--- config.mk ---
export PLATFORM = asap7
export DESIGN_NAME = sorted_ram_writer_flat
export DESIGN_NICKNAME = d
export VERILOG_FILES = /design/src/rtl/sorted_ram_pkg.sv /design/src/rtl/sorted_ram_writer_if.sv /design/src/rtl/sorted_ram_writer.sv /design/src/flat_wrapper.sv
export SDC_FILE = /design/constraint.sdc
export NUM_CORES = 1
export LEC_CHECK = 0
export ABC_CLOCK_PERIOD_IN_PS = 220
export BUFFER_PORTS_ARGS = -buffer_cell BUFx2_ASAP7_75t_R
export CAP_MARGIN = 20
export CORE_MARGIN = 0.75
export CORE_UTILIZATION = 54
export CORNER = BC
export DETAILED_ROUTE_END_ITERATION = 8
export GPL_TIMING_DRIVEN = 0
export HOLD_SLACK_MARGIN = 8.0
export PLACE_DENSITY = 0.82
export SLEW_MARGIN = 20
export SYNTH_ARGS = -nofsm -noshare
export SYNTH_HDL_FRONTEND = slang
export SYNTH_SLANG_ARGS = --single-unit
--- constraint.sdc ---
# times in ps, capacitances in fF
create_clock -name clk -period 220 [get_ports clk]
set_input_delay 22 -clock clk [delete_from_list [all_inputs] [get_ports clk]]
set_output_delay 22 -clock clk [all_outputs]
set_load 10 [all_outputs]
--- src/rtl/sorted_ram_pkg.sv ---
// Shared sizes and the writer FSM state type for the sorted-array search memory.
package sorted_ram_pkg;
  localparam int DATA_W = 8;
  localparam int ADDR_W = 5;
  localparam int DEPTH  = 32;
  localparam int CNT_W  = ADDR_W + 1;

  localparam logic [CNT_W-1:0] DEPTH_CNT = CNT_W'(DEPTH);

  typedef enum logic [1:0] {
    S_IDLE = 2'd0,
    S_RD   = 2'd1,
    S_CMP  = 2'd2,
    S_WR   = 2'd3
  } wr_state_t;
endpackage

--- src/rtl/sorted_ram_writer_if.sv ---
// Value-insert handshake into the sorted RAM writer.
interface sorted_ram_writer_if;
  import sorted_ram_pkg::*;

  // valid/ready: the producer holds in_valid and in_data stable until it sees
  // in_ready; a value moves on any rising clk edge where both are high, and
  // in_ready never depends combinationally on in_valid.
  logic              in_valid;
  logic [DATA_W-1:0] in_data;
  logic              in_ready;

  modport master (output in_valid, output in_data, input in_ready);
  modport slave  (input in_valid, input in_data, output in_ready);
endinterface

--- src/rtl/sorted_ram_writer.sv ---
// Inserts values one at a time into an external RAM, keeping entries [0..count-1]
// in ascending unsigned order by shifting larger entries up one slot.
module sorted_ram_writer
  import sorted_ram_pkg::*;
(
  input  logic                clk,
  input  logic                reset,
  sorted_ram_writer_if.slave  in_if,
  input  logic                clear,
  output logic [ADDR_W-1:0]   rd_addr,
  input  logic [DATA_W-1:0]   rd_data,
  output logic                wr_en,
  output logic [ADDR_W-1:0]   wr_addr,
  output logic [DATA_W-1:0]   wr_data,
  output logic [CNT_W-1:0]    count,
  output logic                full,
  output logic                busy,
  output logic                done,
  output wr_state_t           state_dbg
);
  wr_state_t         state;
  logic [DATA_W-1:0] val;
  logic [CNT_W-1:0]  idx;
  logic [ADDR_W-1:0] slot;
  logic              take;
  logic              shift;

  // idx never exceeds count-at-accept, which is below DEPTH, so it fits a RAM address.
  assign slot = idx[ADDR_W-1:0];

  assign full           = (count == DEPTH_CNT);
  assign in_if.in_ready = (state == S_IDLE) && !full && !clear;
  assign take           = in_if.in_valid && in_if.in_ready;
  assign shift          = (state == S_CMP) && (rd_data > val);
  assign busy           = (state != S_IDLE);
  assign done           = (state == S_WR);
  assign wr_en          = shift || done;
  assign wr_addr        = slot;
  assign wr_data        = done ? val : rd_data;
  assign state_dbg      = state;

  // Reading slot-1 whenever busy keeps the read address off the write address,
  // including the wrap to the top slot when the final write lands at 0.
  assign rd_addr = (state == S_IDLE) ? '0 : (slot - ADDR_W'(1));

  always_ff @(posedge clk) begin
    if (reset) begin
      state <= S_IDLE;
      count <= '0;
      val   <= '0;
      idx   <= '0;
    end else begin
      case (state)
        S_IDLE: begin
          if (clear) begin
            count <= '0;
          end else if (take) begin
            val   <= in_if.in_data;
            idx   <= count;
            state <= (count == '0) ? S_WR : S_RD;
          end
        end
        S_RD: begin
          state <= S_CMP;
        end
        S_CMP: begin
          // Strict compare: equal entries stay below the new value.
          if (shift) begin
            idx   <= idx - CNT_W'(1);
            state <= (idx == CNT_W'(1)) ? S_WR : S_RD;
          end else begin
            state <= S_WR;
          end
        end
        S_WR: begin
          count <= count + CNT_W'(1);
          state <= S_IDLE;
        end
        default: begin
          state <= S_IDLE;
        end
      endcase
    end
  end
endmodule

--- src/flat_wrapper.sv ---
// flat-port wrapper written by rule: the top's interface ports become plain ports
module sorted_ram_writer_flat import sorted_ram_pkg::*;
  (clk, reset, clear, rd_addr, rd_data, wr_en, wr_addr, wr_data, count, full, busy, done, state_dbg, in_if_in_valid, in_if_in_data, in_if_in_ready);
  sorted_ram_writer_if in_if_i ();
  input  logic clk;
  input  logic reset;
  input  logic clear;
  output logic [ADDR_W-1:0] rd_addr;
  input  logic [DATA_W-1:0] rd_data;
  output logic wr_en;
  output logic [ADDR_W-1:0] wr_addr;
  output logic [DATA_W-1:0] wr_data;
  output logic [CNT_W-1:0] count;
  output logic full;
  output logic busy;
  output logic done;
  output wr_state_t state_dbg;
  input wire logic [$bits(in_if_i.in_valid)-1:0] in_if_in_valid;
  input wire logic [$bits(in_if_i.in_data)-1:0] in_if_in_data;
  output wire logic [$bits(in_if_i.in_ready)-1:0] in_if_in_ready;
  assign in_if_i.in_valid = in_if_in_valid;
  assign in_if_i.in_data = in_if_in_data;
  assign in_if_in_ready = in_if_i.in_ready;
  sorted_ram_writer u_core (.clk(clk), .reset(reset), .in_if(in_if_i), .clear(clear), .rd_addr(rd_addr), .rd_data(rd_data), .wr_en(wr_en), .wr_addr(wr_addr), .wr_data(wr_data), .count(count), .full(full), .busy(busy), .done(done), .state_dbg(state_dbg));
endmodule
==> reports/qor.yml, run 1 <==
outcome:
  status: "complete, but fails checks"
  violations: "negative setup slack"
placed_design:
  dp_cells: 299
  place_congestion: 0.535
  post_dp_cell_area_um2: 29.9
  portBuffers: 50
  dp_worst_setup_slack_ps: 0.657
  place_hpwl_um: 391
synthesis:
  synth_area_um2: 24.9
  synth_area_per_cell_um2: 0.124
  ys_ff_latch: 22
  synth_cell_type_count: 34
  yosysTopAreaCellShare_pct: 25.8
  syn-num-nets: 221
  synthCells: 201
  yosysSeqAreaShare_pct: 25.8
  ys_warn_count: 1
  yosys-top-cells-area: "DFFHQNx1 26%, NAND2x1 6.7%, OA211x2 6.6%, XOR2x2 5.2%, AND2x2 4.2%"
  yosysTopAreaCell: "DFFHQNx1"
floorplanning:
  die_w_um: 8.28
  die_h_um: 8.28
  start_util_pct: 56.8
  die_area_um2: 68.6
  rows: 24
  core-area_um2: 43.7
  pin_count: 51
route:
  drc_errors: 0
  vias: 2133
  drtIter0Drc: 43
  wl_per_cell_um: 1.64
  drtPass1Iterations: 5
  wirelength_um: 525
  antenna_left: 0
  viasPerCell: 6.64
power:
  leakagePower_nw: 21.9
  p_per_area_nw_per_um2: 37700
  power_mw: 1.21
  ir_worst_vdd_mv: 7.18
global_route:
  grt-ovfl-total: 0
  grt_max_degree: 16
  grtUsageTotal_pct: 9.41
  grt_first_pass_wirelength_um: 811
  grt_pass1_vias: 1932
timing:
  worstMarginPinSlew_ps: 43.3
  setup_ws_ps: -7.50
  fin_crit_sh_pct: 103
  maxSlewViolCount: 0
  skew_ps: 2.87
  hold_viol_final: 0
  rsz0062_at_grt: "yes"
  fin_crit_ps: 227
  max-slew-margin-rel_pct: 86.5
  max_freq_ghz: 4.40
  setup_viol: 1
clock_tree:
  cts_tree: "done"
  clock_latency_ps: 35
  clkTransAtPathRegs_ps: 28
  htree_levels: 1
  cts.path.max_buffers: 2
  root_buffer: "BUFx2"
  clock_sinks: 22
  numCtsBuffers: 3
worst_setup_path:
  worst-endpoint-arrival_ps: 206
  cp.required_ps: 198
  end_kind: "output pin"
  path_cells: "BUFx3, XNOR2x1, OR4x1, AND2x2, AOI21x1, OR2x2, BUFx6f"
  slowest_stage: "DFFHQNx2"
  path_max_fanout: 4
  crit_type: "reg -> out"
  cpPeakStageDelay_ps: 47
  critPathLaunchType: "register"
run:
  maxCapViolCount: 0
hold_path:
  hold_class: "in -> reg"
cells_and_area:
  antenna_cells: 0
  drive_gt1_share_pct: 56.0
  finalNonFillerCells: 321
  nets: 295
  syn_to_final_growth_pct: 28.6
  stdcell_area_um2: 32.0
-- layer usage --
layer | share of wire [%] | routed length [um] | global-route usage, % | vias up
M1 | - | - | - | 846
M5 | 4.4 | 23 | 3.73 | 0
M3 | 51 | 267 | 20.7 | 153
M2 | 34 | 180 | 18.7 | 1099
M4 | 10 | 54 | 1.95 | 35
M6 | 0 | 0 | 0 | 0
M7 | 0 | 0 | 0 | -
-- layout by cell type, fill, tap and decap left out --
cell type  instances
XNOR2x1            2
OR2x6              2
MAJx2              1
AND3x1             4
INVx1             17
NAND2x1           18
BUFx3             18
INVx2              2
OA22x2             1
NAND2x2            1
BUFx2             67
AND2x2            12
OAI21x1            9
AND5x1             1
AO22x1             1
AND5x2             1
DFFHQNx2           6
OA21x2             9
XNOR2x2            3
NOR2x1             7
AOI22x1            2
BUFx4f             1
DFFHQNx1          16
OR2x2              1
AND2x4             1
OA211x2           14
AND4x1             4
AO32x1             3
OR3x1              7
AO221x1            7
AOI221x1           1
OR4x1              2
AO211x2            1
XOR2x2             8
AOI21x1            7
BUFx6f             4
AO21x1            12
-- registers in the layout, summed over array words and instances (netlist names) --
signal	cells
u_core.count	6
u_core.idx	6
u_core.val	8
u_core.state_dbg	2
-- worst max-delay path: cells and delay by family (launching register included) --
kind | cells | cell delay (ps)
flip-flops | 1 | 47
AO/OA/AOI/OAI | 1 | 10
XOR/XNOR | 1 | 15
AND/OR/NAND/NOR | 3 | 60
buffers and inverters | 2 | 36
-- Yosys cell counts, drive strengths merged --
cell,number
OR2,3
AOI22,2
BUF,18
AND3,4
AND2,13
OA21,9
DFFHQN,22
OAI21,9
INV,19
OA22,1
MAJ,1
XNOR2,5
AO221,7
AO211,1
AO32,3
XOR2,8
NAND2,19
NOR2,7
AND4,4
AOI221,1
AO22,1
AOI21,7
AND5,2
OR3,7
AO21,12
OA211,14
OR4,2
-- kinds of logic after synthesis --
family | Yosys count | synth area share, %
compound gates | 67 | 31.6
simple gates | 61 | 23.3
buf+inv | 37 | 10.3
flops | 22 | 25.8
xor+xnor | 13 | 8.50
fa+ha+maj | 1 | 0.528
-- worst paths after layout --
path	startpoint	end	slack, ps	cells after the start
setup reg to reg	u_core.state_dbg[1]	u_core.idx[2]	13	8
hold / removal	reset	u_core.count[4]	16	3
setup / recovery	u_core.val[6]	wr_en	-7	7
hold reg to reg	u_core.count[5]	u_core.count[5]	50	2
-- cell type report --
type	count	area, um^2
Multi-Input combinational cell	142	16.0
Fill cell	243	11.8
Sequential cell	22	6.50
Timing Repair Buffer	73	5.64
Tap cell	48	1.40
Buffer	14	1.30
Inverter	19	0.860
Clock buffer	3	0.219
-- metrics by stage --
| stage | utilization [%] | hold slack, ps | TNS [ps] |
|---|---|---|---|
| finish | 73.1 | 15.9 | -7.50 |
| detailed placement | 68.4 | 44.5 | 0 |
| CTS | 72.2 | 16.0 | -17.6 |
| global route | 73.1 | 15.7 | -13.4 |
| floorplan | - | 33.1 | 0 |
| global placement | 68.4 | 44.3 | 0 |
-- what timing repair did --
item,CTS,global route
resized for setup,10,8
pin swaps,3,3
setup endpoints to repair,9,9
hold endpoints to repair,8,0
setup buffers,8,7
hold buffers,8,0
-- report_power, final --
part | internal (mW) | leakage [nW] | switching [mW]
Clock | 0.0188 | 0.130 | 0.0466
Sequential | 0.209 | 3.85 | 0.0333
Combinational | 0.375 | 17.9 | 0.523
No activity file was read; power rests on OpenSTA's default activity.
==> run 2, diff against run 1 <==
- RECOVER_POWER: not set -> 100
==> reports/qor.yml, run 2 (synthesized netlist as in run 1, its figures left out) <==
timing:
  setup_ws_ps: -7.51  # was -7.50 ps
  setup_viol: 1  # unchanged
  fin_crit_sh_pct: 103  # about the same
  skew_ps: 2.88  # was 2.87 ps
  fin_crit_ps: 228  # was 227 ps
  max_freq_ghz: 4.40  # about the same
  max-slew-margin-rel_pct: 86.5  # about the same
  rsz0062_at_grt: "yes"  # unchanged
  worstMarginPinSlew_ps: 43.3  # about the same
  hold_viol_final: 0  # unchanged
  maxSlewViolCount: 0  # unchanged
cells_and_area:
  layout_commonest_cell: "BUFx2"  # unchanged
  antenna_cells: 0  # unchanged
  syn_to_final_growth_pct: 28.3  # was 28.6%
  stdcell_area_um2: 31.9  # was 32.0 um^2
  regMostFlops: "u_core.val"  # unchanged
  largest_reg_flops: 8  # unchanged
  top_regs: "u_core.val x8, u_core.count x6, u_core.idx x6"  # unchanged
  nFillCells: 245  # was 243
  drive_gt1_share_pct: 56.0  # unchanged
  mostFrequentLayoutCells: "68 x BUFx2, 18 x BUFx3, 18 x NAND2x1"  # was 67 x BUFx2, 18 x BUFx3, 18 x NAND2x1
  nets: 295  # unchanged
clock_tree:
  htree_levels: 1  # unchanged
  cts_tree: "done"  # unchanged
  numCtsBuffers: 3  # unchanged
  clock_sinks: 22  # unchanged
  root_buffer: "BUFx2"  # unchanged
  clock_latency_ps: 35  # about the same
  clkTransAtPathRegs_ps: 28  # about the same
  cts.path.max_buffers: 2  # unchanged
route:
  highest_layer: "M5"  # unchanged
  wl_per_cell_um: 1.64  # about the same
  viasPerCell: 6.67  # was 6.64
  drtIter0Drc: 43  # unchanged
  antenna_left: 0  # unchanged
  wirelength_um: 526  # was 525 um
  wl_m3_um: 267  # unchanged
  dr_wl_m4_um: 55  # was 54 um
  drc_errors: 0  # unchanged
  drtPass1Iterations: 4  # was 5
  drt-m2-wl_um: 180  # unchanged
  vias: 2142  # was 2133
power:
  power.share.combinational_pct: 74.4  # about the same
  power_mw: 1.20  # was 1.21 mW
  power.share.clock_pct: 5.4  # about the same
  internal_power_mw: 0.602  # was 0.603 mW
  power.switching_mw: 0.602  # about the same
  seq_power_share_pct: 20.1  # about the same
  ir_worst_vdd_mv: 7.18  # about the same
  p_per_area_nw_per_um2: 37800  # was 37700 nW/um^2
  switching_share_pct: 50.0  # about the same
  leakagePower_nw: 21.7  # was 21.9 nW
floorplanning:
  rows: 24  # unchanged
  core-area_um2: 43.7  # unchanged
  start_util_pct: 56.8  # unchanged
  die_w_um: 8.28  # unchanged
  pin_count: 51  # unchanged
  die_h_um: 8.28  # unchanged
  die_area_um2: 68.6  # unchanged
outcome:
  violations: "negative setup slack"  # unchanged
  status: "complete, but fails checks"  # unchanged
global_route:
  grt_pass1_vias: 1932  # unchanged
  grtUsageTotal_pct: 9.41  # unchanged
  grt-ovfl-total: 0  # unchanged
  grt_max_degree: 16  # unchanged
  grt_first_pass_wirelength_um: 811  # unchanged
placed_design:
  place_hpwl_um: 391  # unchanged
  portBuffers: 50  # unchanged
  post_dp_cell_area_um2: 29.9  # unchanged
  place_congestion: 0.535  # unchanged
worst_setup_path:
  path_cells: "BUFx3, XNOR2x1, OR4x1, AND2x2, AOI21x1, OR2x2, BUFx6f"  # unchanged
  critPathLaunchType: "register"  # unchanged
  end_kind: "output pin"  # unchanged
  rr_endpoint: "u_core.idx[2]"  # unchanged
  worst-endpoint-arrival_ps: 206  # about the same
  path_max_fanout: 4  # unchanged
  crit_type: "reg -> out"  # unchanged
  reg2reg_from: "u_core.state_dbg[1]"  # unchanged
  r2r_slack_ps: 14  # was 13 ps
  cp.required_ps: 198  # about the same
  cpPeakStageDelay_ps: 47  # about the same
  slowest_stage: "DFFHQNx2"  # unchanged
  r2r_cells: 8  # unchanged
hold_path:
  min_from: "reset"  # unchanged
  hold_class: "in -> reg"  # unchanged
  worstHoldPathCells: 3  # unchanged
  min_to: "u_core.count[4]"  # unchanged
run:
  maxCapViolCount: 0  # unchanged
[run 2: worst max path at each step]
stage | start | endpoint | slack [ps]
final | u_core.val[6] | wr_en | -8
after global routing | u_core.val[7] | wr_en | -13
after CTS | u_core.val[7] | wr_en | -14
after detailed placement | u_core.val[6] | wr_en | 0.7
after global placement | u_core.val[6] | wr_en | 0.7
after floorplan | u_core.count[5] | u_core.idx[2] | 17
[run 2: cell type report]
cell class                 count  area (um^2)  share of cell area [%]
tap                           48         1.40                    4.39
sequential                    22         6.50                    20.4
timing repair buffer          73         5.64                    17.7
multi-input combinational    142         16.0                    50.3
inverter                      19        0.860                    2.70
buffer                        14         1.22                    3.84
clock buffer                   3        0.219                   0.686
[run 2: timing repair]
action,4_1_cts,5_1_grt
hold buffers,8,0
resized for setup,10,8
gates cloned,0,0
setup buffers,8,7
endpoints found under the setup margin,9,9
pin swaps,3,3
hold endpoints to repair,8,0
[run 2: critical path: cells and delay by family, from the launching register on]
family          cells  cell delay (ps)
buf+inv             2               36
compound gates      1               10
xor+xnor            1               15
flops               1               47
simple gates        3               60
[run 2: layer usage]
layer  vias to the layer above  global-route usage, %
M1                         846                      -
M4                          35                   1.95
M5                           0                   3.73
M3                         160                   20.7
M2                        1101                   18.7
M7                           -                      0
M6                           0                      0
[run 2: power groups by stage]
stage	clock network (mW)	logic, mW	registers [mW]
4_1_cts	0.0655	0.892	0.242
6_report	0.0655	0.896	0.242
5_1_grt	0.0685	0.922	0.245
3_3_place_gp	0	0.848	0.251
2_1_floorplan	0	0.724	0.247
3_5_place_dp	0	0.851	0.252
[run 2: stage by stage]
stage / hold slack (ps) / utilization [%] / instances / setup slack (ps) / setup TNS (ps)
after floorplan: 33.1 / - / 201 / 16.7 / 0
after global placement: 44.3 / 68.4 / 299 / 0.741 / 0
after detailed placement: 44.5 / 68.4 / 299 / 0.657 / 0
after CTS: 16.0 / 72.2 / 317 / -14.3 / -17.6
after global routing: 15.7 / 72.9 / 321 / -13.4 / -13.4
final: 15.9 / 72.9 / 321 / -7.51 / -7.51
==> run 3, diff against run 2 <==
- BUFFER_PORTS_ARGS: -buffer_cell BUFx2_ASAP7_75t_R -> -buffer_cell BUFx4_ASAP7_75t_R
==> reports/qor.yml, run 3 (synthesized netlist as in run 1, its figures left out) <==
route:
  antenna_left: 0  # unchanged
  drtPass1Iterations: 4  # unchanged
  wl_per_cell_um: 1.58  # was 1.64 um
  viasPerCell: 6.46  # was 6.67
  drtIter0Drc: 40  # was 43
  vias: 2062  # was 2142
  drc_errors: 0  # unchanged
  wirelength_um: 503  # was 526 um
timing:
  fin_crit_sh_pct: 104  # was 103%
  finalSetupTns_ps: -9.54  # was -7.51 ps
  max-slew-margin-rel_pct: 86.6  # was 86.5%
  setup_viol: 1  # unchanged
  worstMarginPinSlew_ps: 42.8  # was 43.3 ps
  setup_ws_ps: -9.54  # was -7.51 ps
  hold_viol_final: 0  # unchanged
  fin_crit_ps: 230  # was 228 ps
  skew_ps: 2.73  # was 2.88 ps
  maxSlewViolCount: 0  # unchanged
  rsz0062_at_grt: "yes"  # unchanged
  max_freq_ghz: 4.36  # was 4.40 GHz
power:
  leakagePower_nw: 22.4  # was 21.7 nW
  p_per_area_nw_per_um2: 38000  # was 37800 nW/um^2
  power_mw: 1.24  # was 1.20 mW
  ir_worst_vdd_mv: 6.37  # was 7.18 mV
placed_design:
  portBuffers: 50  # unchanged
  place_congestion: 0.530  # was 0.535
  place_hpwl_um: 378  # was 391 um
  post_dp_cell_area_um2: 31.4  # was 29.9 um^2
  dp_worst_setup_slack_ps: 1.73  # was 0.657 ps
  dp_cells: 299  # unchanged
global_route:
  grt_pass1_vias: 1920  # was 1932
  grt_first_pass_wirelength_um: 825  # was 811 um
  grt_max_degree: 16  # unchanged
  grt-ovfl-total: 0  # unchanged
  grtUsageTotal_pct: 9.37  # was 9.41%
worst_setup_path:
  worst-endpoint-arrival_ps: 208  # was 206 ps
  critPathLaunchType: "register"  # unchanged
  crit_type: "reg -> out"  # unchanged
  path_max_fanout: 4  # unchanged
  cp.required_ps: 198  # about the same
  end_kind: "output pin"  # unchanged
floorplanning:
  die_area_um2: 68.6  # unchanged
  start_util_pct: 56.8  # unchanged
  die_w_um: 8.28  # unchanged
  pin_count: 51  # unchanged
  core-area_um2: 43.7  # unchanged
  rows: 24  # unchanged
  die_h_um: 8.28  # unchanged
cells_and_area:
  antenna_cells: 0  # unchanged
  nets: 292  # was 295
  drive_gt1_share_pct: 54.6  # was 56.0%
  top_regs: "u_core.val x8, u_core.count x6, u_core.idx x6"  # unchanged
  stdcell_area_um2: 32.5  # was 31.9 um^2
  layout_commonest_cell: "BUFx2"  # unchanged
  regMostFlops: "u_core.val"  # unchanged
  mostFrequentLayoutCells: "34 x BUFx2, 32 x BUFx4, 19 x DFFHQNx1"  # was 68 x BUFx2, 18 x BUFx3, 18 x NAND2x1
  finalNonFillerCells: 319  # was 321
  syn_to_final_growth_pct: 30.9  # was 28.3%
  largest_reg_flops: 8  # unchanged
clock_tree:
  cts.path.max_buffers: 2  # unchanged
  numCtsBuffers: 3  # unchanged
  root_buffer: "BUFx2"  # unchanged
  clkTransAtPathRegs_ps: 29  # was 28 ps
  clock_sinks: 22  # unchanged
  htree_levels: 1  # unchanged
  cts_tree: "done"  # unchanged
  clock_latency_ps: 36  # was 35 ps
outcome:
  violations: "negative setup slack"  # unchanged
  status: "complete, but fails checks"  # unchanged
run:
  maxCapViolCount: 0  # unchanged
hold_path:
  hold_class: "in -> reg"  # unchanged
run 3: repair_timing:
action,CTS,global route
hold buffers,0,4
hold endpoints to repair,0,4
gates resized for setup,10,3
setup endpoints to repair,9,4
pin swaps,2,3
setup buffers,12,4
run 3: per-stage QoR:
stage	utilization [%]	hold WS (ps)
after floorplan	-	33.1
after global placement	71.7	49.0
after detailed placement	71.7	49.3
after CTS	75.3	8.70
after global routing	74.4	8.21
final	74.4	9.27
run 3: metal layers:
metal	share of wire, %	global-route usage [%]	wire length [um]
M2	38	21.2	192
M3	48	18.5	240
M4	8.3	1.65	42
M5	5.6	3.85	28
M6	0	0	0
M7	0	0	0
run 3: worst paths after layout:
check / endpoint / slack, ps / depth (start not counted) / from
max: wr_en / -10 / 7 / u_core.val[6]
min reg2reg: u_core.count[5] / 50 / 2 / u_core.count[5]
min: u_core.val[0] / 9 / 2 / in_if_in_data[0]
max reg2reg: u_core.idx[2] / 4 / 8 / u_core.state_dbg[0]
run 3: final cells by class:
cell class              instances  area, um^2
flip-flops and latches         22        6.46
inverters                      19       0.860
multi-input cells             142        15.9
well taps                      48        1.40
plain buffers                  14        1.24
fillers                       271        11.2
clock buffers                   4       0.335
repair buffers                 70        6.36
run 3: critical path, stage by stage, from the launching register on:
cell	delay, ps
DFFHQNx2	48
BUFx3	20
XNOR2x1	15
OR4x1	27
AND2x2	17
AOI21x1	10
OR2x2	17
BUFx6f	16
run 3: report_power, final:
group / total (mW) / internal, mW / switching (mW)
registers: 0.239 / 0.208 / 0.0306
logic: 0.920 / 0.398 / 0.522
clock network: 0.0781 / 0.0296 / 0.0485
